This design was run with modified .lib files in place of the original ASAP7 PDK's. Gate delays, capacitances and power were changed (see the excerpt below), so these are not the results of the original ASAP7. The PDK's .lef, .gds and wire RC files are unchanged.

**config.mk**
```make
export PLATFORM = asap7
export DESIGN_NAME = commutator_delay
export DESIGN_NICKNAME = d
export VERILOG_FILES = /design/src/rtl/commutator_delay_pkg.sv /design/src/rtl/commutator_delay_delay_line.sv /design/src/rtl/commutator_delay.sv
export SDC_FILE = /design/constraint.sdc
export NUM_CORES = 1
export LEC_CHECK = 0
export ABC_AREA = 1
export BC_NLDM_LIB_FILES = /design/modified/asap7sc7p5t_AO_RVT_FF_nldm_211120.lib /design/modified/asap7sc7p5t_INVBUF_RVT_FF_nldm_220122.lib /design/modified/asap7sc7p5t_OA_RVT_FF_nldm_211120.lib /design/modified/asap7sc7p5t_SIMPLE_RVT_FF_nldm_211120.lib /design/modified/asap7sc7p5t_SEQ_RVT_FF_nldm_220123.lib
export BUFFER_PORTS_ARGS = -buffer_cell BUFx2_ASAP7_75t_R
export CAP_MARGIN = 20
export CORE_MARGIN = 2
export CORE_UTILIZATION = 50
export CORNER = BC
export CTS_CLUSTER_SIZE = 24
export DETAILED_ROUTE_END_ITERATION = 16
export HOLD_SLACK_MARGIN = 5.0
export PLACE_DENSITY = 0.71
export SKIP_LAST_GASP = 1
export SLEW_MARGIN = 20
export SYNTH_ARGS = -nofsm -noshare
export SYNTH_HDL_FRONTEND = slang
export SYNTH_HIERARCHICAL = 1
export SYNTH_MINIMUM_KEEP_SIZE = 0
export SYNTH_SLANG_ARGS = --single-unit
```
**constraint.sdc**
```tcl
# times in ps, capacitances in fF
create_clock -name CLK -period 150 [get_ports CLK]
set_clock_uncertainty 10 [all_clocks]
set_input_delay 15 -clock CLK [delete_from_list [all_inputs] [get_ports CLK]]
set_output_delay 15 -clock CLK [all_outputs]
set_load 10 [all_outputs]
```
**src/rtl/commutator_delay_pkg.sv**
```systemverilog
// -----------------------------------------------------------------------------
// commutator_delay_pkg
// Shared constants for the streaming radix-2 FFT datapath.
//   FFT_W           default data width per lane
//   FFT_LOG2N       log2 of the FFT size
//   STAGE_DEPTH_LOG commutator DEPTH_LOG for each stage, first stage first
//                   (log2N-1 down to 0)
//   stage_depth_log helper returning the DEPTH_LOG for a given stage index
// -----------------------------------------------------------------------------
package commutator_delay_pkg;

  localparam int FFT_W     = 8;
  localparam int FFT_LOG2N = 4;

  // Stage s delays by 2**(FFT_LOG2N-1-s) samples.
  localparam int STAGE_DEPTH_LOG [FFT_LOG2N] = '{3, 2, 1, 0};

  // Legal DEPTH_LOG values for the commutator are 0..10.
  localparam int DEPTH_LOG_MAX = 10;

  function automatic int stage_depth_log(input int stage);
    return FFT_LOG2N - 1 - stage;
  endfunction

endpackage

```
**src/rtl/commutator_delay_delay_line.sv**
```systemverilog
// -----------------------------------------------------------------------------
// delay_line
// Clock-enabled shift register of DEPTH entries, W bits each. Also used for
// the lane-y delay after cross_switch.
//   clk   in  1  clock, posedge
//   rst   in  1  synchronous reset, active-high; clears every entry
//   ce    in  1  clock enable; ce=0 freezes every entry
//   din   in  W  data shifted in on each enabled edge
//   dout  out W  oldest entry (din from DEPTH enabled edges ago)
// -----------------------------------------------------------------------------
module delay_line
  import commutator_delay_pkg::*;
#(
  parameter int W     = FFT_W + 1,
  parameter int DEPTH = 8
) (
  input  logic         clk,
  input  logic         rst,
  input  logic         ce,
  input  logic [W-1:0] din,
  output logic [W-1:0] dout
);

  logic [W-1:0] line_q [DEPTH];
  logic [W-1:0] line_d [DEPTH];

  always_comb begin
    line_d = line_q;
    if (ce) begin
      line_d[0] = din;
      for (int i = 1; i < DEPTH; i++) begin
        line_d[i] = line_q[i-1];
      end
    end
  end

  always_ff @(posedge clk) begin
    if (rst) begin
      for (int i = 0; i < DEPTH; i++) begin
        line_q[i] <= '0;
      end
    end else begin
      line_q <= line_d;
    end
  end

  assign dout = line_q[DEPTH-1];

endmodule

```
**src/rtl/commutator_delay.sv**
```systemverilog
// -----------------------------------------------------------------------------
// commutator_delay
// Input half of a radix-2 delay-commutator. Lane a is delayed by D=2**DEPTH_LOG
// enabled cycles plus an output register, lane b passes through one register,
// and a straight control is produced for cross_switch: 1 for D valid lane-b
// samples, 0 for the next D, repeating.
//   CLK        in   1      clock, posedge
//   RST        in   1      synchronous reset, active-high (beats ce and sclr)
//   ce         in   1      clock enable; ce=0 freezes every register
//   sclr       in   1      frame restart, honoured only when ce=1
//   valid_a/a  in   1/width lane a sample
//   valid_b/b  in   1/width lane b sample
//   valid_a_o/a_o out 1/width lane a, latency D+1 enabled cycles
//   valid_b_o/b_o out 1/width lane b, latency 1 enabled cycle
//   straight   out  1      switch control aligned with b_o (1 = a->x, b->y)
// DEPTH_LOG legal range is 0..10.
// -----------------------------------------------------------------------------
module commutator_delay
  import commutator_delay_pkg::*;
#(
  parameter int width     = FFT_W,
  parameter int DEPTH_LOG = 3
) (
  input  logic             CLK,
  input  logic             RST,
  input  logic             ce,
  input  logic             sclr,
  input  logic             valid_a,
  input  logic [width-1:0] a,
  input  logic             valid_b,
  input  logic [width-1:0] b,
  output logic             valid_a_o,
  output logic [width-1:0] a_o,
  output logic             valid_b_o,
  output logic [width-1:0] b_o,
  output logic             straight
);

  localparam int D  = 1 << DEPTH_LOG;
  localparam int CW = DEPTH_LOG + 1;
  localparam int LW = width + 1;

  // Lane a: valid bit travels with its data so gaps keep their slot.
  logic [LW-1:0] line_out;
  logic [LW-1:0] a_out_q, a_out_d;

  delay_line #(
    .W    (LW),
    .DEPTH(D)
  ) u_line_a (
    .clk (CLK),
    .rst (RST),
    .ce  (ce),
    .din ({valid_a, a}),
    .dout(line_out)
  );

  // Lane b register.
  logic [LW-1:0] b_out_q, b_out_d;

  // Phase counter: wraps 2D-1 -> 0 via natural CW-bit overflow.
  logic [CW-1:0] cnt_q, cnt_d;
  logic          straight_q, straight_d;

  always_comb begin
    a_out_d    = a_out_q;
    b_out_d    = b_out_q;
    cnt_d      = cnt_q;
    straight_d = straight_q;
    if (ce) begin
      a_out_d = line_out;
      b_out_d = {valid_b, b};
      if (sclr) begin
        // Restart the frame; a valid sample on this cycle is phase 0.
        cnt_d      = valid_b ? CW'(1) : '0;
        straight_d = 1'b1;
      end else if (valid_b) begin
        // First half of each 2D period (MSB clear) is straight.
        straight_d = ~cnt_q[DEPTH_LOG];
        cnt_d      = cnt_q + CW'(1);
      end
    end
  end

  always_ff @(posedge CLK) begin
    if (RST) begin
      a_out_q    <= '0;
      b_out_q    <= '0;
      cnt_q      <= '0;
      straight_q <= 1'b0;
    end else begin
      a_out_q    <= a_out_d;
      b_out_q    <= b_out_d;
      cnt_q      <= cnt_d;
      straight_q <= straight_d;
    end
  end

  assign valid_a_o = a_out_q[LW-1];
  assign a_o       = a_out_q[width-1:0];
  assign valid_b_o = b_out_q[LW-1];
  assign b_o       = b_out_q[width-1:0];
  assign straight  = straight_q;

endmodule

```
**asap7_excerpts/config.mk**
```make
# From asap7/config.mk (excerpt)
# A value set with ?= is a default, which the design's own settings replace.
export DONT_USE_CELLS          = *x1p*_ASAP7* *xp*_ASAP7*
export DONT_USE_CELLS          += SDF* ICG*
export MIN_ROUTING_LAYER       ?= M2
export MIN_CLK_ROUTING_LAYER   ?= M4
export MAX_ROUTING_LAYER       ?= M7
```
**asap7_excerpts/tech.lef**
```lef
# From asap7/lef/asap7_tech_1x_201209.lef (excerpt)
LAYER M1
  TYPE ROUTING ;
  DIRECTION VERTICAL ;
  PITCH 0.036 ;
  WIDTH 0.018 ;
END M1
LAYER M2
  TYPE ROUTING ;
  DIRECTION HORIZONTAL ;
  WIDTH 0.018 ;
  PITCH 0.045 0.036 ;
END M2
LAYER M3
  TYPE ROUTING ;
  DIRECTION VERTICAL ;
  PITCH 0.036 ;
  WIDTH 0.018 ;
END M3
LAYER M4
  TYPE ROUTING ;
  DIRECTION HORIZONTAL ;
  PITCH 0.048 ;
  WIDTH 0.024 ;
END M4
LAYER M5
  TYPE ROUTING ;
  DIRECTION VERTICAL ;
  PITCH 0.048 ;
  WIDTH 0.024 ;
END M5
LAYER M6
  TYPE ROUTING ;
  DIRECTION HORIZONTAL ;
  PITCH 0.064 ;
  WIDTH 0.032 ;
END M6
LAYER M7
  TYPE ROUTING ;
  DIRECTION VERTICAL ;
  PITCH 0.064 ;
  WIDTH 0.032 ;
  TYPE ROUTING ;
  DIRECTION VERTICAL ;
END M7
# From asap7/lef/asap7sc7p5t_28_R_1x_220121a.lef (excerpt)
SITE asap7sc7p5t
  CLASS CORE ;
  SIZE 0.054 BY 0.270 ;
END asap7sc7p5t
```
**asap7_excerpts/setRC.tcl**
```tcl
# From asap7/setRC.tcl (excerpt)
# kohm/um and fF/um, for estimates until the routed wires are extracted.
set_layer_rc -layer M2 -resistance 4.62311E-02 -capacitance 1.84542E-01
set_layer_rc -layer M3 -resistance 3.63251E-02 -capacitance 1.53955E-01
set_layer_rc -layer M4 -resistance 2.03083E-02 -capacitance 1.89434E-01
set_layer_rc -layer M5 -resistance 1.93005E-02 -capacitance 1.71593E-01
set_layer_rc -layer M6 -resistance 1.18619E-02 -capacitance 1.76146E-01
set_layer_rc -layer M7 -resistance 1.25311E-02 -capacitance 1.47030E-01
set_wire_rc -signal -resistance 3.23151E-02 -capacitance 1.73323E-01
set_wire_rc -clock -resistance 5.13971E-02 -capacitance 1.44549E-01
```
**asap7_excerpts/modified/cells.lib**
```liberty
/* modified .lib: these are not the original PDK's values */
/* An excerpt, not the whole library; the values are the modified ones that the flow read. Cells:
   for some kinds of gate, the type with the most instances after synthesis of run 1. It also covers
   part of the worst setup path after layout of run 1. Delay tables are given for some arcs of that
   path, cut to the rows and columns near its slews and loads. The other tables are samples, cut to
   their first index points. Units and nominal conditions, the same in each file, are given once.
   Other cells, attributes and tables are omitted. */
/* /design/modified/asap7sc7p5t_AO_RVT_FF_nldm_211120.lib (modified) */
library (asap7sc7p5t_AO_RVT_FF_nldm_211120) {
  delay_model : table_lookup;
  capacitive_load_unit (1,ff);
  leakage_power_unit : "1pW";
  time_unit : "1ps";
  voltage_unit : "1V";
  nom_voltage : 0.77;
  lu_table_template (delay_template_7x7_x1) {
    variable_1 : input_net_transition;
    variable_2 : total_output_net_capacitance;
  }
  power_lut_template (power_template_7x7_x1) {
    variable_1 : input_transition_time;
    variable_2 : total_output_net_capacitance;
  }
  cell (AOI21x1_ASAP7_75t_R) {
    area : 0.11664;
    leakage_power () {
      value : 57.3627;
    }
    pin (Y) {
      direction : output;
      function : "(!A1 * !B) + (!A2 * !B)";
      timing () {
        related_pin : "A1";
        timing_sense : negative_unate;
        timing_type : combinational;
        cell_rise (delay_template_7x7_x1) {
          index_1 ("5, 10, 20");
          index_2 ("0.36, 0.72");
          values ( \
            "5.49069, 6.44402", \
            "6.35568, 7.41549", \
            "7.53913, 8.75946" \
          );
        }
      }
      internal_power () {
        related_pin : "B";
        when : "(!A1 * !A2)";
        rise_power (power_template_7x7_x1) {
          index_1 ("5, 10, 20");
          index_2 ("0.36, 0.72");
          values ( \
            "0.493696, 0.500965", \
            "0.485388, 0.48942", \
            "0.49184, 0.493283" \
          );
        }
      }
    }
    pin (A1) {
      direction : input;
      capacitance : 0.892649;
    }
    pin (A2) {
      direction : input;
      capacitance : 0.784634;
    }
    pin (B) {
      direction : input;
      capacitance : 0.893966;
    }
  }
}
/* /design/modified/asap7sc7p5t_INVBUF_RVT_FF_nldm_220122.lib (modified) */
library (asap7sc7p5t_INVBUF_RVT_FF_nldm_211120) {
  lu_table_template (delay_template_7x7_x1) {
    variable_1 : input_net_transition;
    variable_2 : total_output_net_capacitance;
  }
  cell (BUFx2_ASAP7_75t_R) {
    area : 0.0729;
    leakage_power () {
      value : 44.3591;
    }
    pin (Y) {
      direction : output;
      function : "A";
      timing () {
        related_pin : "A";
        timing_sense : positive_unate;
        timing_type : combinational;
        cell_rise (delay_template_7x7_x1) {
          index_1 ("5, 10, 20");
          index_2 ("2.88, 5.76, 11.52");
          values ( \
            "13.1768, 16.7448, 23.496", \
            "14.5133, 18.0834, 24.8334", \
            "16.8782, 20.4393, 27.1883" \
          );
        }
      }
    }
    pin (A) {
      direction : input;
      capacitance : 0.525108;
    }
  }
  cell (INVx1_ASAP7_75t_R) {
    area : 0.04374;
    leakage_power () {
      value : 30.3331;
    }
    pin (Y) {
      direction : output;
      function : "!A";
      timing () {
        related_pin : "A";
        timing_sense : negative_unate;
        timing_type : combinational;
        cell_rise (delay_template_7x7_x1) {
          index_1 ("5, 10, 20");
          index_2 ("0.72, 1.44, 2.88");
          values ( \
            "6.53804, 9.02404, 13.892", \
            "8.3986, 11.141, 15.987", \
            "11.0317, 14.6743, 20.4144" \
          );
        }
      }
    }
    pin (A) {
      direction : input;
      capacitance : 0.567484;
    }
  }
}
/* /design/modified/asap7sc7p5t_OA_RVT_FF_nldm_211120.lib (modified) */
library (asap7sc7p5t_OA_RVT_FF_nldm_211120) {
  lu_table_template (delay_template_7x7_x1) {
    variable_1 : input_net_transition;
    variable_2 : total_output_net_capacitance;
  }
  cell (OA21x2_ASAP7_75t_R) {
    area : 0.10206;
    leakage_power () {
      value : 79.3233;
    }
    pin (Y) {
      direction : output;
      function : "(A1 * B) + (A2 * B)";
      timing () {
        related_pin : "A1";
        timing_sense : positive_unate;
        timing_type : combinational;
        cell_rise (delay_template_7x7_x1) {
          index_1 ("5, 10, 20");
          index_2 ("1.44, 2.88, 5.76");
          values ( \
            "13.7287, 15.95, 19.7548", \
            "15.0115, 17.2333, 21.0352", \
            "17.471, 19.6699, 23.4641" \
          );
        }
      }
    }
    pin (A1) {
      direction : input;
      capacitance : 0.556521;
    }
    pin (A2) {
      direction : input;
      capacitance : 0.583641;
    }
    pin (B) {
      direction : input;
      capacitance : 0.572689;
    }
  }
}
/* /design/modified/asap7sc7p5t_SIMPLE_RVT_FF_nldm_211120.lib (modified) */
library (asap7sc7p5t_SIMPLE_RVT_FF_nldm_250407) {
  lu_table_template (delay_template_7x7) {
    variable_1 : input_net_transition;
    variable_2 : total_output_net_capacitance;
  }
  power_lut_template (power_template_7x7) {
    variable_1 : input_transition_time;
    variable_2 : total_output_net_capacitance;
  }
  cell (AND2x2_ASAP7_75t_R) {
    area : 0.08748;
    cell_leakage_power : 96.8729;
    leakage_power () {
      value : 96.8729;
    }
    pin (Y) {
      direction : output;
      function : "(A * B)";
      timing () {
        related_pin : "A";
        timing_sense : positive_unate;
        timing_type : combinational;
        cell_rise (delay_template_7x7) {
          index_1 ("5, 10, 20");
          index_2 ("1.44, 2.88, 5.76");
          values ( \
            "11.7278, 13.736, 17.2001", \
            "12.5106, 14.5169, 17.9764", \
            "13.9077, 15.9246, 19.3943" \
          );
        }
      }
    }
    pin (A) {
      direction : input;
      capacitance : 0.593803;
    }
    pin (B) {
      direction : input;
      capacitance : 0.605862;
    }
  }
  cell (NAND2x1_ASAP7_75t_R) {
    area : 0.08748;
    cell_leakage_power : 45.2741;
    leakage_power () {
      value : 45.2741;
    }
    pin (Y) {
      direction : output;
      function : "(!A) + (!B)";
      timing () {
        related_pin : "A";
        timing_sense : negative_unate;
        timing_type : combinational;
        cell_rise (delay_template_7x7) {
          index_1 ("5, 10, 20");
          index_2 ("0.72, 1.44");
          values ( \
            "6.97945, 8.78148", \
            "8.45458, 10.2674", \
            "11.0649, 13.2218" \
          );
        }
      }
      internal_power () {
        related_pin : "B";
        rise_power (power_template_7x7) {
          index_1 ("5, 10");
          index_2 ("0.72, 1.44, 2.88");
          values ( \
            "0.214963, 0.235024, 0.25338", \
            "0.196059, 0.213464, 0.233709" \
          );
        }
      }
    }
    pin (A) {
      direction : input;
      capacitance : 0.981872;
    }
    pin (B) {
      direction : input;
      capacitance : 0.9833;
    }
  }
  cell (NOR2x1_ASAP7_75t_R) {
    area : 0.08748;
    cell_leakage_power : 33.4872;
    leakage_power () {
      value : 33.4872;
    }
    pin (Y) {
      direction : output;
      function : "(!A * !B)";
      timing () {
        related_pin : "A";
        timing_sense : negative_unate;
        timing_type : combinational;
        cell_rise (delay_template_7x7) {
          index_1 ("5, 10");
          index_2 ("0.72, 1.44, 2.88");
          values ( \
            "6.58985, 8.42458, 12.0131", \
            "7.77353, 9.66682, 13.2732" \
          );
        }
      }
    }
    pin (A) {
      direction : input;
      capacitance : 1.05676;
    }
    pin (B) {
      direction : input;
      capacitance : 1.07106;
    }
  }
  cell (OR2x2_ASAP7_75t_R) {
    area : 0.08748;
    cell_leakage_power : 55.5355;
    leakage_power () {
      value : 55.5355;
    }
    pin (Y) {
      direction : output;
      function : "(A) + (B)";
      timing () {
        related_pin : "A";
        timing_sense : positive_unate;
        timing_type : combinational;
        cell_rise (delay_template_7x7) {
          index_1 ("5, 10, 20");
          index_2 ("1.44, 2.88");
          values ( \
            "12.1411, 14.1431", \
            "13.4677, 15.4646", \
            "15.968, 17.9648" \
          );
        }
      }
    }
    pin (A) {
      direction : input;
      capacitance : 0.614307;
    }
    pin (B) {
      direction : input;
      capacitance : 0.612085;
    }
  }
}
/* /design/modified/asap7sc7p5t_SEQ_RVT_FF_nldm_220123.lib (modified) */
library (asap7sc7p5t_SEQ_RVT_FF_nldm_220123) {
  lu_table_template (delay_template_7x7) {
    variable_1 : input_net_transition;
    variable_2 : total_output_net_capacitance;
  }
  power_lut_template (passive_power_template_7x1) {
    variable_1 : input_transition_time;
  }
  cell (DFFHQNx1_ASAP7_75t_R) {
    area : 0.2916;
    leakage_power () {
      value : 141.656;
    }
    pin (QN) {
      direction : output;
      function : "IQN";
      timing () {
        related_pin : "CLK";
        timing_sense : non_unate;
        timing_type : rising_edge;
        cell_fall (delay_template_7x7) {
          index_1 ("10, 20, 40");
          index_2 ("1.44, 2.88, 5.76");
          values ( \
            "36.1976, 41.8021, 50.3954", \
            "38.8321, 44.4308, 53.0268", \
            "42.6357, 48.2331, 56.8289" \
          );
        }
      }
    }
    pin (CLK) {
      direction : input;
      capacitance : 0.50113;
      internal_power () {
        when : "(!D * !QN)";
        fall_power (passive_power_template_7x1) {
          index_1 ("5, 10, 20");
          values ( \
            "0.737237, 0.731286, 0.72599" \
          );
        }
      }
    }
    pin (D) {
      direction : input;
      capacitance : 0.596496;
    }
    ff (IQN,IQNN) {
      clocked_on : "CLK";
      next_state : "!D";
    }
  }
}
```
(results with the modified .lib)
# Word level (Yosys, flattened, before mapping)
# Index checks and enable logic that the tools add are counted.
# totals
wordCells	21
reg_bits	95
# classes
mux	5
n_reduce_logical	2
bitwise_logic	1
add_sub_neg	1
# ops
operator	n
2-to-1 mux 4 bit	2
adder 4 x 1 -> 4 bit, second input constant	1
2-to-1 mux 1 bit	3
AND reduction 2 bit	1
nonzero test 2 bit	1
inverter 1 bit	1

# Logic depth before layout (Yosys ltp)
# Gate-level depths: netlist of run 1.
# depth
depth_word	3
depth_mapped	5

# By module
# Netlist of run 1, hierarchy kept.
# by_module_without_submodules
module	area_each_um2	instances	seq_area_each_um2	cells_per_inst
delay_line	46.860	1	20.995	330
commutator_delay	14.259	1	6.707	111

# Worst setup path after synthesis of run 1
# OpenSTA, ideal clock, no wires.
# synth_path
path_kind	register -> register
startpoint	register a_out_q[0] (netlist name)
endpoint	register a_out_q[0]
setup_slack_ps	16.4
setup_time_ps	14.6
path_stages_with_launch	4
arrival_ps	109.0
cell_sequence	DFFHQNx1 INVx1 OA21x2 OA21x2
# synth_lines
element	line	source
end signal: assignment	commutator_delay.sv:92	a_out_q <= a_out_d;
end: declaration	commutator_delay.sv:45	logic [LW-1:0] a_out_q, a_out_d;

# Worst setup path after layout of run 1
# layout_path
startpoint	register b_out_q[8]
endpoint	output valid_b_o
# layout_lines
element	line	source
start: declaration	commutator_delay.sv:59	logic [LW-1:0] b_out_q, b_out_d;
start signal: assignment	commutator_delay.sv:93	b_out_q <= b_out_d;
end: declaration	commutator_delay.sv:34	output logic valid_b_o,
# No word-level cell between the ends.

# Use of the excerpt's cells after synthesis of run 1
# synth_cell_usage
cell	n	area_um2
DFFHQNx1	95	27.702
NAND2x1	75	6.561
AOI21x1	73	8.515
AND2x2	58	5.074
OA21x2	35	3.572
INVx1	34	1.487
BUFx2	20	1.458
OR2x2	9	0.787
NOR2x1	5	0.437
other types (12)	37	5.526
total	441	61.119

# Slew, load and delay along the final worst setup path of run 1
# Loads are pin plus wire capacitance. Wire resistance can move a delay away from a plain table lookup.
# layout_path_start
path_kind	register -> output
launch_clock_arrival_ps	40.6
# layout_path_arcs
cell	pins	edge_in_out	input_wire_delay_ps	input_slew_ps	load_fF	arc_delay_ps	out_arrival_ps
DFFHQNx1	CLK -> QN	rise -> fall	0.0	17.3	1.76	39.3	79.9
INVx1	A -> Y	fall -> rise	0.1	18.7	0.54	9.8	89.8
BUFx2	A -> Y	rise -> rise	0.0	11.0	10.47	23.0	112.8
# layout_path_end
arrival_ps	114.4
required_time_ps	125.0
setup_slack_ps	10.6

(results with the modified .lib)
==> results of run 1 <==
==> state kept, by name, summed over array words and instances (netlist names) <==
register and count:
u_line_a/dout 9, b_out_q 9, u_line_a/line_q 63, straight 1, cnt_q 4, a_out_q 9
==> how the worst max path moves through the flow <==
stage	start	to	slack, ps	cells after the start
after floorplan	a_out_q[0]	a_out_q[0]	16	3
after global placement	ce	u_line_a/line_q[71]	15	5
after detailed placement	ce	u_line_a/line_q[65]	15	5
after CTS	b_out_q[8]	valid_b_o	10	2
after global routing	b_out_q[6]	b_o[6]	6	2
final	b_out_q[8]	valid_b_o	11	2
==> power by group through the flow <==
stage | registers, mW | logic (mW) | clock network, mW
2_1_floorplan | 1.09 | 0.298 | 0
3_3_place_gp | 1.10 | 0.320 | 0
3_5_place_dp | 1.10 | 0.322 | 0
4_1_cts | 1.06 | 0.366 | 0.570
5_1_grt | 1.07 | 0.384 | 0.592
6_report | 1.06 | 0.366 | 0.558
==> per-layer routing <==
layer	share of wire (%)	vias up	wire, microns	global-route usage [%]
M4	6.2	27	57	2.07
M2	40	1856	361	10.9
M7	0	-	0	0
M6	0	0	0	0
M1	-	1593	-	-
M3	51	105	470	11.0
M5	2.5	0	23	1.62
==> cells by family (layout without fill, tap and decap cells) <==
kind of cell           after synthesis  count (layout)
buffers and inverters               72             188
AO/OA/AOI/OAI                      112             112
flip-flops                          95              95
AND/OR/NAND/NOR                    162             162
==> area by class of cell <==
type | count | share of cell area (%)
multi-input combinational | 274 | 38.3
tap | 80 | 3.26
timing repair buffer | 137 | 14.8
inverter | 35 | 2.34
sequential | 95 | 38.7
clock buffer | 14 | 2.36
clock inverter | 2 | 0.224
==> worst max-delay path, delay by kind of cell (launching register included) <==
family | cells | cell delay [ps]
flip-flops | 1 | 39
buffers and inverters | 2 | 33
==> Yosys cell counts <==
cell type,instances
BUFx4f,1
AOI21x1,73
BUFx12f,7
NAND2x1,75
BUFx3,7
BUFx8,1
OAI21x1,2
BUFx6f,1
INVx11,1
DFFHQNx1,95
OA21x2,35
BUFx2,20
OR2x2,9
AND2x4,9
AND3x1,3
AO21x1,2
NAND3x1,2
INVx1,34
AND2x2,58
NOR2x1,5
NAND2x2,1
==> timing repair <==
item	CTS	global route
setup buffers	0	0
hold buffers	81	0
endpoints found under the hold margin	52	0
==> flow_summary.ini, run 1 <==
[timing]
tightest_slew_ps = 74.6
rsz0062_at_grt = false
finalHoldViolCount = 0
fin_ws_ps = 10.6
period_share_pct = 92.9
finalSetupTns_ps = 0
fmax_mhz = 7180
setup_viol_count_final = 0
holdWs_ps = 9.47
maxSlewHeadroom_pct = 76.7
slew_violations = 0
fin_crit_ps = 139

[cells_and_area]
multi_input_area_sq_um = 27.4
seq_area_sq_um = 27.7
final_cell_area_sq_um = 71.5
final_cell_mix = 124 x BUFx2, 95 x DFFHQNx1, 75 x NAND2x1
drive_above_1_share_pct = 47.8
instances_no_fill = 637
final.fill_count = 590
finish.utilization_pct = 60.4
final_common_cell = BUFx2
syn_to_final_growth_pct = 17.0
diodes = 0
fin_nets = 574

[place]
placed_cell_area_sq_um = 63.8
place.gp.congestion = 0.520
place_ws_ps = 14.6
dp.cells = 540
io_buffer_count = 40
detailed_place_hpwl_microns = 579

[power]
switching_share_pct = 26.0
leakage_nw = 34.8
total_power_mw = 1.99
combPwrFrac_pct = 18.4
powerDensity_nw_per_um2 = 27800
p_sw_mw = 0.518
p_int_mw = 1.47
seq_power_share_pct = 53.5
clockPowerShare_pct = 28.1
ir_worst_vdd_v = 0.0126

[yosys]
synth-simple-area-share_pct = 24.4
synth_area_sq_um = 61.1
synth-seq-cells = 95
synth-adder-area-share_pct = 0
synth-compound-area-share_pct = 20.4
syn_inst = 441
synth-xor-area-share_pct = 0
ys_top_cells_by_area = DFFHQNx1 45%, AOI21x1 14%, NAND2x1 11%, AND2x2 8.3%, OA21x2 5.8%
synth.distinct_cells = 21
ys_seq_area_share_pct = 45.3
synth_top_area_share_pct = 45.3
syn_nets = 463
avgSynthCellArea_sq_um = 0.139
synth_top_area_cell = DFFHQNx1
yosysWarnings = 33
synth_comb_area_leader = simple AND/OR/NAND/NOR gates

[cts]
cts_made_buffers = 9
h-tree-depth = 3
clkSlewWorstSetupHoldPaths_ps = 17
cts-root-buf = BUFx4
cts.path.max_buffers = 2
cts_tree = done
insertion_delay_ps = 40
numClockSinks = 95
cts_resized = 0

[run]
cap_violations = 0

[worst_setup_path]
r2r_cells = 5
r2r_slack_ps = 29
critical_path.cell_chain = INVx1, BUFx2
cp-end-kind = output pin
path_class = reg -> out
rr_startpoint = cnt_q[0]
cp.arrival_ps = 114
worstSetupStartpointType = flop
r2r-end = cnt_q[3]
critPathSlowestCell = DFFHQNx1
max_stage_delay_ps = 39
cp_max_fo = 2
required_ps = 125

[global_routing]
grt_overflow = 0
grt_pass1_wl_microns = 1620
grtUsageTotal_pct = 5.27
grt_pass1_vias = 3661
grt_start_max_net_pins = 46

[floorplan]
start_util_pct = 51.6
rows = 40
dieWidth_microns = 15.1
die_area_sq_um = 227
core_area_sq_um = 118
die_y_microns = 15.1
ioPinCount = 41

[detailed_routing]
wl_per_cell_microns = 1.43
ant_nets = 0
vias = 3581
first_pass_iters = 2
drc = 0
detail_route.iter0.violations = 50
vias_per_cell = 5.62
drt_wl_total_microns = 913

[hold_path]
whs_path_depth = 4
hold_class = in -> reg
hp-start = ce
hold-path-endpoint = a_out_q[2]

[outcome]
status = completed
(Power assumes the default switching activity.)
==> run 2: changes to the inputs <==
--- a/config.mk
+++ b/config.mk
@@ -8,14 +8,13 @@
 export ABC_AREA = 1
 export BC_NLDM_LIB_FILES = /design/modified/asap7sc7p5t_AO_RVT_FF_nldm_211120.lib /design/modified/asap7sc7p5t_INVBUF_RVT_FF_nldm_220122.lib /design/modified/asap7sc7p5t_OA_RVT_FF_nldm_211120.lib /design/modified/asap7sc7p5t_SIMPLE_RVT_FF_nldm_211120.lib /design/modified/asap7sc7p5t_SEQ_RVT_FF_nldm_220123.lib
 export BUFFER_PORTS_ARGS = -buffer_cell BUFx2_ASAP7_75t_R
-export CAP_MARGIN = 20
 export CORE_MARGIN = 2
-export CORE_UTILIZATION = 50
+export CORE_UTILIZATION = 59
 export CORNER = BC
 export CTS_CLUSTER_SIZE = 24
 export DETAILED_ROUTE_END_ITERATION = 16
 export HOLD_SLACK_MARGIN = 5.0
-export PLACE_DENSITY = 0.71
+export PLACE_DENSITY = 0.81
 export SKIP_LAST_GASP = 1
 export SLEW_MARGIN = 20
 export SYNTH_ARGS = -nofsm -noshare
(results with the modified .lib)
==> run 2 against run 1 <==
Effect of this change: setup slack worse by 5.3 ps; via count up 2.4%; total power down 0.49%; non-clock buffer count up 1; flip-flop and latch count unchanged; critical path depth unchanged; count of clock-buffer cells in the layout down 4; wire length up 3.3%; register-to-register slack worse by 11 ps.
==> flow_summary.ini, run 2 (synthesis results as in run 1) <==
[cells_and_area]
final_common_cell = BUFx2
instances_no_fill = 632
drive_above_1_share_pct = 47.8
final_cell_mix = 130 x BUFx2, 95 x DFFHQNx1, 75 x NAND2x1
largest_reg_flops = 63
finish.utilization_pct = 71.9
fin_nets = 575
largest-register = u_line_a/line_q
syn_to_final_growth_pct = 18.6
diodes = 0

[power]
ir_worst_vdd_v = 0.00856
leakage_nw = 35.2
powerDensity_nw_per_um2 = 27300

[timing]
period_share_pct = 96.5
finalHoldViolCount = 0
finalSetupTns_ps = 0
maxSlewHeadroom_pct = 65.4
slew_violations = 0
tightest_slew_ps = 111
fmax_mhz = 6910
rsz0062_at_grt = false
setup_viol_count_final = 0
fin_ws_ps = 5.29
fin_crit_ps = 145

[worst_setup_path]
cp_max_fo = 2
worstSetupStartpointType = flop
r2r-end = cnt_q[3]
path_depth = 2
critPathSlowestCell = DFFHQNx1
r2r_slack_ps = 18
path_class = reg -> out
cp.buffers_inverters = 2
max_stage_delay_ps = 38
critical_path.cell_chain = INVx1, BUFx2
rr_startpoint = cnt_q[0]
cp-end-kind = output pin
cp.arrival_ps = 120
r2r_cells = 6
required_ps = 125
cp_top_family = flip-flops

[hold_path]
hp-start = RST
whs_path_depth = 5
hold_class = in -> reg
hold-path-endpoint = straight

[place]
dp.cells = 530
detailed_place_hpwl_microns = 573
place.gp.congestion = 0.529
place_ws_ps = 17.2
io_buffer_count = 40

[cts]
cts.path.max_buffers = 2
cts-root-buf = BUFx2
h-tree-depth = 3
insertion_delay_ps = 42
clkSlewWorstSetupHoldPaths_ps = 33
cts_made_buffers = 9
numClockSinks = 95
cts_tree = done

[global_routing]
grtUsageTotal_pct = 6.00
grt_overflow = 0
grt_pass1_vias = 3611
grt_pass1_wl_microns = 1610
grt_start_max_net_pins = 74

[floorplan]
rows = 37
die_area_sq_um = 201
die_y_microns = 14.2
dieWidth_microns = 14.2
ioPinCount = 41
start_util_pct = 60.6
core_area_sq_um = 101

[run]
cap_violations = 0

[detailed_routing]
wl_m4_microns = 55
vias = 3666
drc = 0
first_pass_iters = 4
ant_nets = 0
wl_m2_microns = 376
detail_route.iter0.violations = 117
highest_layer = M5
vias_per_cell = 5.80
wl_per_cell_microns = 1.49
m3WireLength_microns = 485
drt_wl_total_microns = 943

[outcome]
status = completed
[run 2: worst max-delay path by stage]
stage,start,end,slack [ps]
after detailed placement,ce,u_line_a/dout[3],17
after global routing,b_out_q[8],valid_b_o,0.09
after global placement,ce,u_line_a/dout[4],19
final,b_out_q[2],b_o[2],5
after floorplan,a_out_q[0],a_out_q[0],16
after CTS,a_out_q[0],a_o[0],3
[run 2: per-stage QoR]
| step | cell area [sq um] | power, mW | hold slack (ps) |
|---|---|---|---|
| floorplan | 61.1 | 1.39 | -0.345 |
| global placement | 63.6 | 1.41 | 16.9 |
| detailed placement | 63.6 | 1.42 | 17.0 |
| CTS | 72.3 | 1.98 | 5.93 |
| global route | 72.5 | 2.03 | 6.09 |
| finish | 72.5 | 1.98 | 7.85 |
[run 2: area by class of cell]
class                           count  area, sq um
Clock inverter                      6         1.47
Multi-Input combinational cell    274         27.4
Inverter                           35         1.68
Tap cell                           74         2.16
Clock buffer                       10         1.09
Fill cell                         443         28.4
Timing Repair Buffer              138         11.0
Sequential cell                    95         27.7
[run 2: what timing repair did]
action | 4_1_cts | 5_1_grt
setup endpoints to repair | 0 | 5
hold endpoints to repair | 90 | 1
hold buffers | 84 | 1
resized for setup | 0 | 4
setup buffers | 0 | 1
[run 2: routing by layer]
layer	GRT usage, %	vias up
M4	1.64	33
M2	12.8	1928
M5	2.02	0
M1	-	1595
M3	12.6	110
M7	0	-
M6	0	0
[run 2: where the power goes]
group,switching (mW),internal [mW],total [mW]
Sequential,0.0365,1.02,1.06
Combinational,0.183,0.192,0.376
Clock,0.344,0.198,0.541
Total,0.564,1.41,1.98
[run 2: tightest hold or removal path, delay by kind of cell]
family                 cells  cell delay, ps
AO/OA/AOI/OAI              1               7
buffers and inverters      4              49
==> run 3: changes to the inputs <==
--- a/config.mk
+++ b/config.mk
@@ -9,16 +9,13 @@
 export BC_NLDM_LIB_FILES = /design/modified/asap7sc7p5t_AO_RVT_FF_nldm_211120.lib /design/modified/asap7sc7p5t_INVBUF_RVT_FF_nldm_220122.lib /design/modified/asap7sc7p5t_OA_RVT_FF_nldm_211120.lib /design/modified/asap7sc7p5t_SIMPLE_RVT_FF_nldm_211120.lib /design/modified/asap7sc7p5t_SEQ_RVT_FF_nldm_220123.lib
 export BUFFER_PORTS_ARGS = -buffer_cell BUFx2_ASAP7_75t_R
 export CORE_MARGIN = 2
-export CORE_UTILIZATION = 59
+export CORE_UTILIZATION = 40
 export CORNER = BC
 export CTS_CLUSTER_SIZE = 24
 export DETAILED_ROUTE_END_ITERATION = 16
 export HOLD_SLACK_MARGIN = 5.0
-export PLACE_DENSITY = 0.81
 export SKIP_LAST_GASP = 1
 export SLEW_MARGIN = 20
 export SYNTH_ARGS = -nofsm -noshare
 export SYNTH_HDL_FRONTEND = slang
-export SYNTH_HIERARCHICAL = 1
-export SYNTH_MINIMUM_KEEP_SIZE = 0
 export SYNTH_SLANG_ARGS = --single-unit
(results with the modified .lib)
==> run 3 against run 2 <==
Effect of this change: die area grew 23%; clock power about the same; sequential power is essentially flat; critical endpoint is now valid_b_o.
==> flow_summary.ini, run 3 <==
[outcome]
status = completed

[cells_and_area]
largest_reg_flops = 63
diodes = 0
fin_nets = 538
finish.utilization_pct = 49.9
final_cell_mix = 124 x BUFx2, 107 x OA21x2, 95 x DFFHQNx1
syn_to_final_growth_pct = 19.9
final_common_cell = BUFx2
drive_above_1_share_pct = 53.3
largest-register = u_line_a.line_q

[yosys]
ys_top_cells_by_area = DFFHQNx1 50%, OA21x2 20%, INVx1 6.1%, AOI21x1 4.0%, OA211x2 3.8%
synth_top_area_share_pct = 50.3
synthTopCellsByCount = 107 x OA21x2, 95 x DFFHQNx1, 77 x INVx1, 21 x NAND2x1, 20 x AO21x1
synth.distinct_cells = 20
ys_seq_area_share_pct = 50.3
syn_nets = 427
synth-main-ff-cell = DFFHQNx1
syn_inst = 405
synth_area_sq_um = 55.0
synth_top_area_cell = DFFHQNx1
async_reset_ff_share_pct = 0
yosysWarnings = 1
synth_most_common_cell = OA21x2
avgSynthCellArea_sq_um = 0.136
synth-seq-cells = 95

[cts]
cts-root-buf = BUFx4
h-tree-depth = 3
cts_resized = 0
insertion_delay_ps = 41
hold_buffers = 82
cts_made_buffers = 9
clkSlewWorstSetupHoldPaths_ps = 17
cts_tree = done
numClockSinks = 95
postCtsSetupRepairBufs = 0
cts.path.max_buffers = 2

[timing]
finalSetupTns_ps = 0
maxSlewHeadroom_pct = 79.3
rsz0062_at_grt = false
tightest_slew_ps = 66.3
fmax_mhz = 7190
setup_viol_count_final = 0
slew_violations = 0
fin_crit_ps = 139
period_share_pct = 92.7
finalHoldViolCount = 0

[detailed_routing]
vias = 3554
wl_m2_microns = 396
drt_wl_total_microns = 912
m3WireLength_microns = 418
first_pass_iters = 2
wl_per_cell_microns = 1.51
ant_nets = 0
wl_m4_microns = 84
vias_per_cell = 5.88
detail_route.iter0.violations = 82
drc = 0

[worst_setup_path]
rr_startpoint = cnt_q[0]
r2r-end = cnt_q[3]
path_class = reg -> out
required_ps = 125
cp_top_family = flip-flops
critPathSlowestCell = DFFHQNx1
worstSetupStartpointType = flop
r2r_cells = 5
cp-end-kind = output pin
cp.buffers_inverters = 2
max_stage_delay_ps = 39
critical_path.cell_chain = INVx1, BUFx2
cp_max_fo = 2
cp.arrival_ps = 114
r2r_slack_ps = 28

[global_routing]
grt_pass1_wl_microns = 1550
grt_pass1_vias = 3378
grtUsageTotal_pct = 4.67
grt_overflow = 0
grt_start_max_net_pins = 72

[power]
ir_worst_vdd_v = 0.00999
powerDensity_nw_per_um2 = 29300
leakage_nw = 29.0

[hold_path]
hold_class = in -> reg
hold-path-endpoint = u_line_a.line_q[52]
whs_path_depth = 4
hp-start = ce

[floorplan]
ioPinCount = 41
core_area_sq_um = 132
rows = 42
dieWidth_microns = 15.7
start_util_pct = 41.6
die_y_microns = 15.7
die_area_sq_um = 247

[place]
place.gp.congestion = 0.516
io_buffer_count = 40
detailed_place_hpwl_microns = 506

[run]
cap_violations = 0
## run 3: cell types whose count changed after synthesis, moves of 43 or more
cell     before  now
AND2x2       58    4
AOI21x1      73   19
INVx1        34   77
NAND2x1      75   21
OA21x2       35  107
## run 3: cell families after synthesis
kind of cell	synth area share [%]
flip-flops	50.3
AO/OA/AOI/OAI	31.3
buffers and inverters	12.2
AND/OR/NAND/NOR	6.20
## run 3: worst max path at each step
stage                     startpoint                  end  slack, ps  depth (start not counted)
final                     b_out_q[8]            valid_b_o         11                          2
after global routing      b_out_q[8]            valid_b_o          5                          2
after CTS                 b_out_q[8]            valid_b_o          9                          2
after detailed placement          ce  u_line_a.line_q[58]         21                          5
after global placement            ce  u_line_a.line_q[51]         23                          5
after floorplan           a_out_q[0]           a_out_q[0]         16                          3
## run 3: layout make-up
cell class,count,area (sq um)
clock inverters,3,0.233
flip-flops and latches,95,27.7
fillers,678,66.3
repair buffers,129,9.97
multi-input cells,202,20.6
inverters,79,3.50
clock buffers,12,1.50
well taps,84,2.45
## run 3: routing by layer
layer	global-route usage, %	part of all wire [%]
M2	10.3	43
M3	8.75	46
M4	2.88	9.2
M5	0.954	1.5
M6	0	0
M7	0	0
## run 3: worst min-delay path, stage by stage
cell     delay (ps)
BUFx2             9
BUFx2            17
BUFx24           21
AOI21x1           9
## run 3: metrics by stage
step | worst slack [ps] | hold slack, ps | power [mW] | std cells | cell area [sq um]
2_1_floorplan | 16.5 | 8.48 | 1.35 | 405 | 55.0
3_3_place_gp | 22.7 | 18.4 | 1.37 | 507 | 58.3
3_5_place_dp | 21.4 | 18.4 | 1.38 | 507 | 58.3
4_1_cts | 9.26 | 8.66 | 1.94 | 604 | 66.0
5_1_grt | 5.11 | 9.22 | 1.99 | 604 | 66.0
6_report | 10.9 | 9.52 | 1.93 | 604 | 66.0
## run 3: where the power goes
group	internal (mW)	switching [mW]
sequential	1.03	0.0235
combinational	0.175	0.162
clock	0.240	0.304
total	1.44	0.489
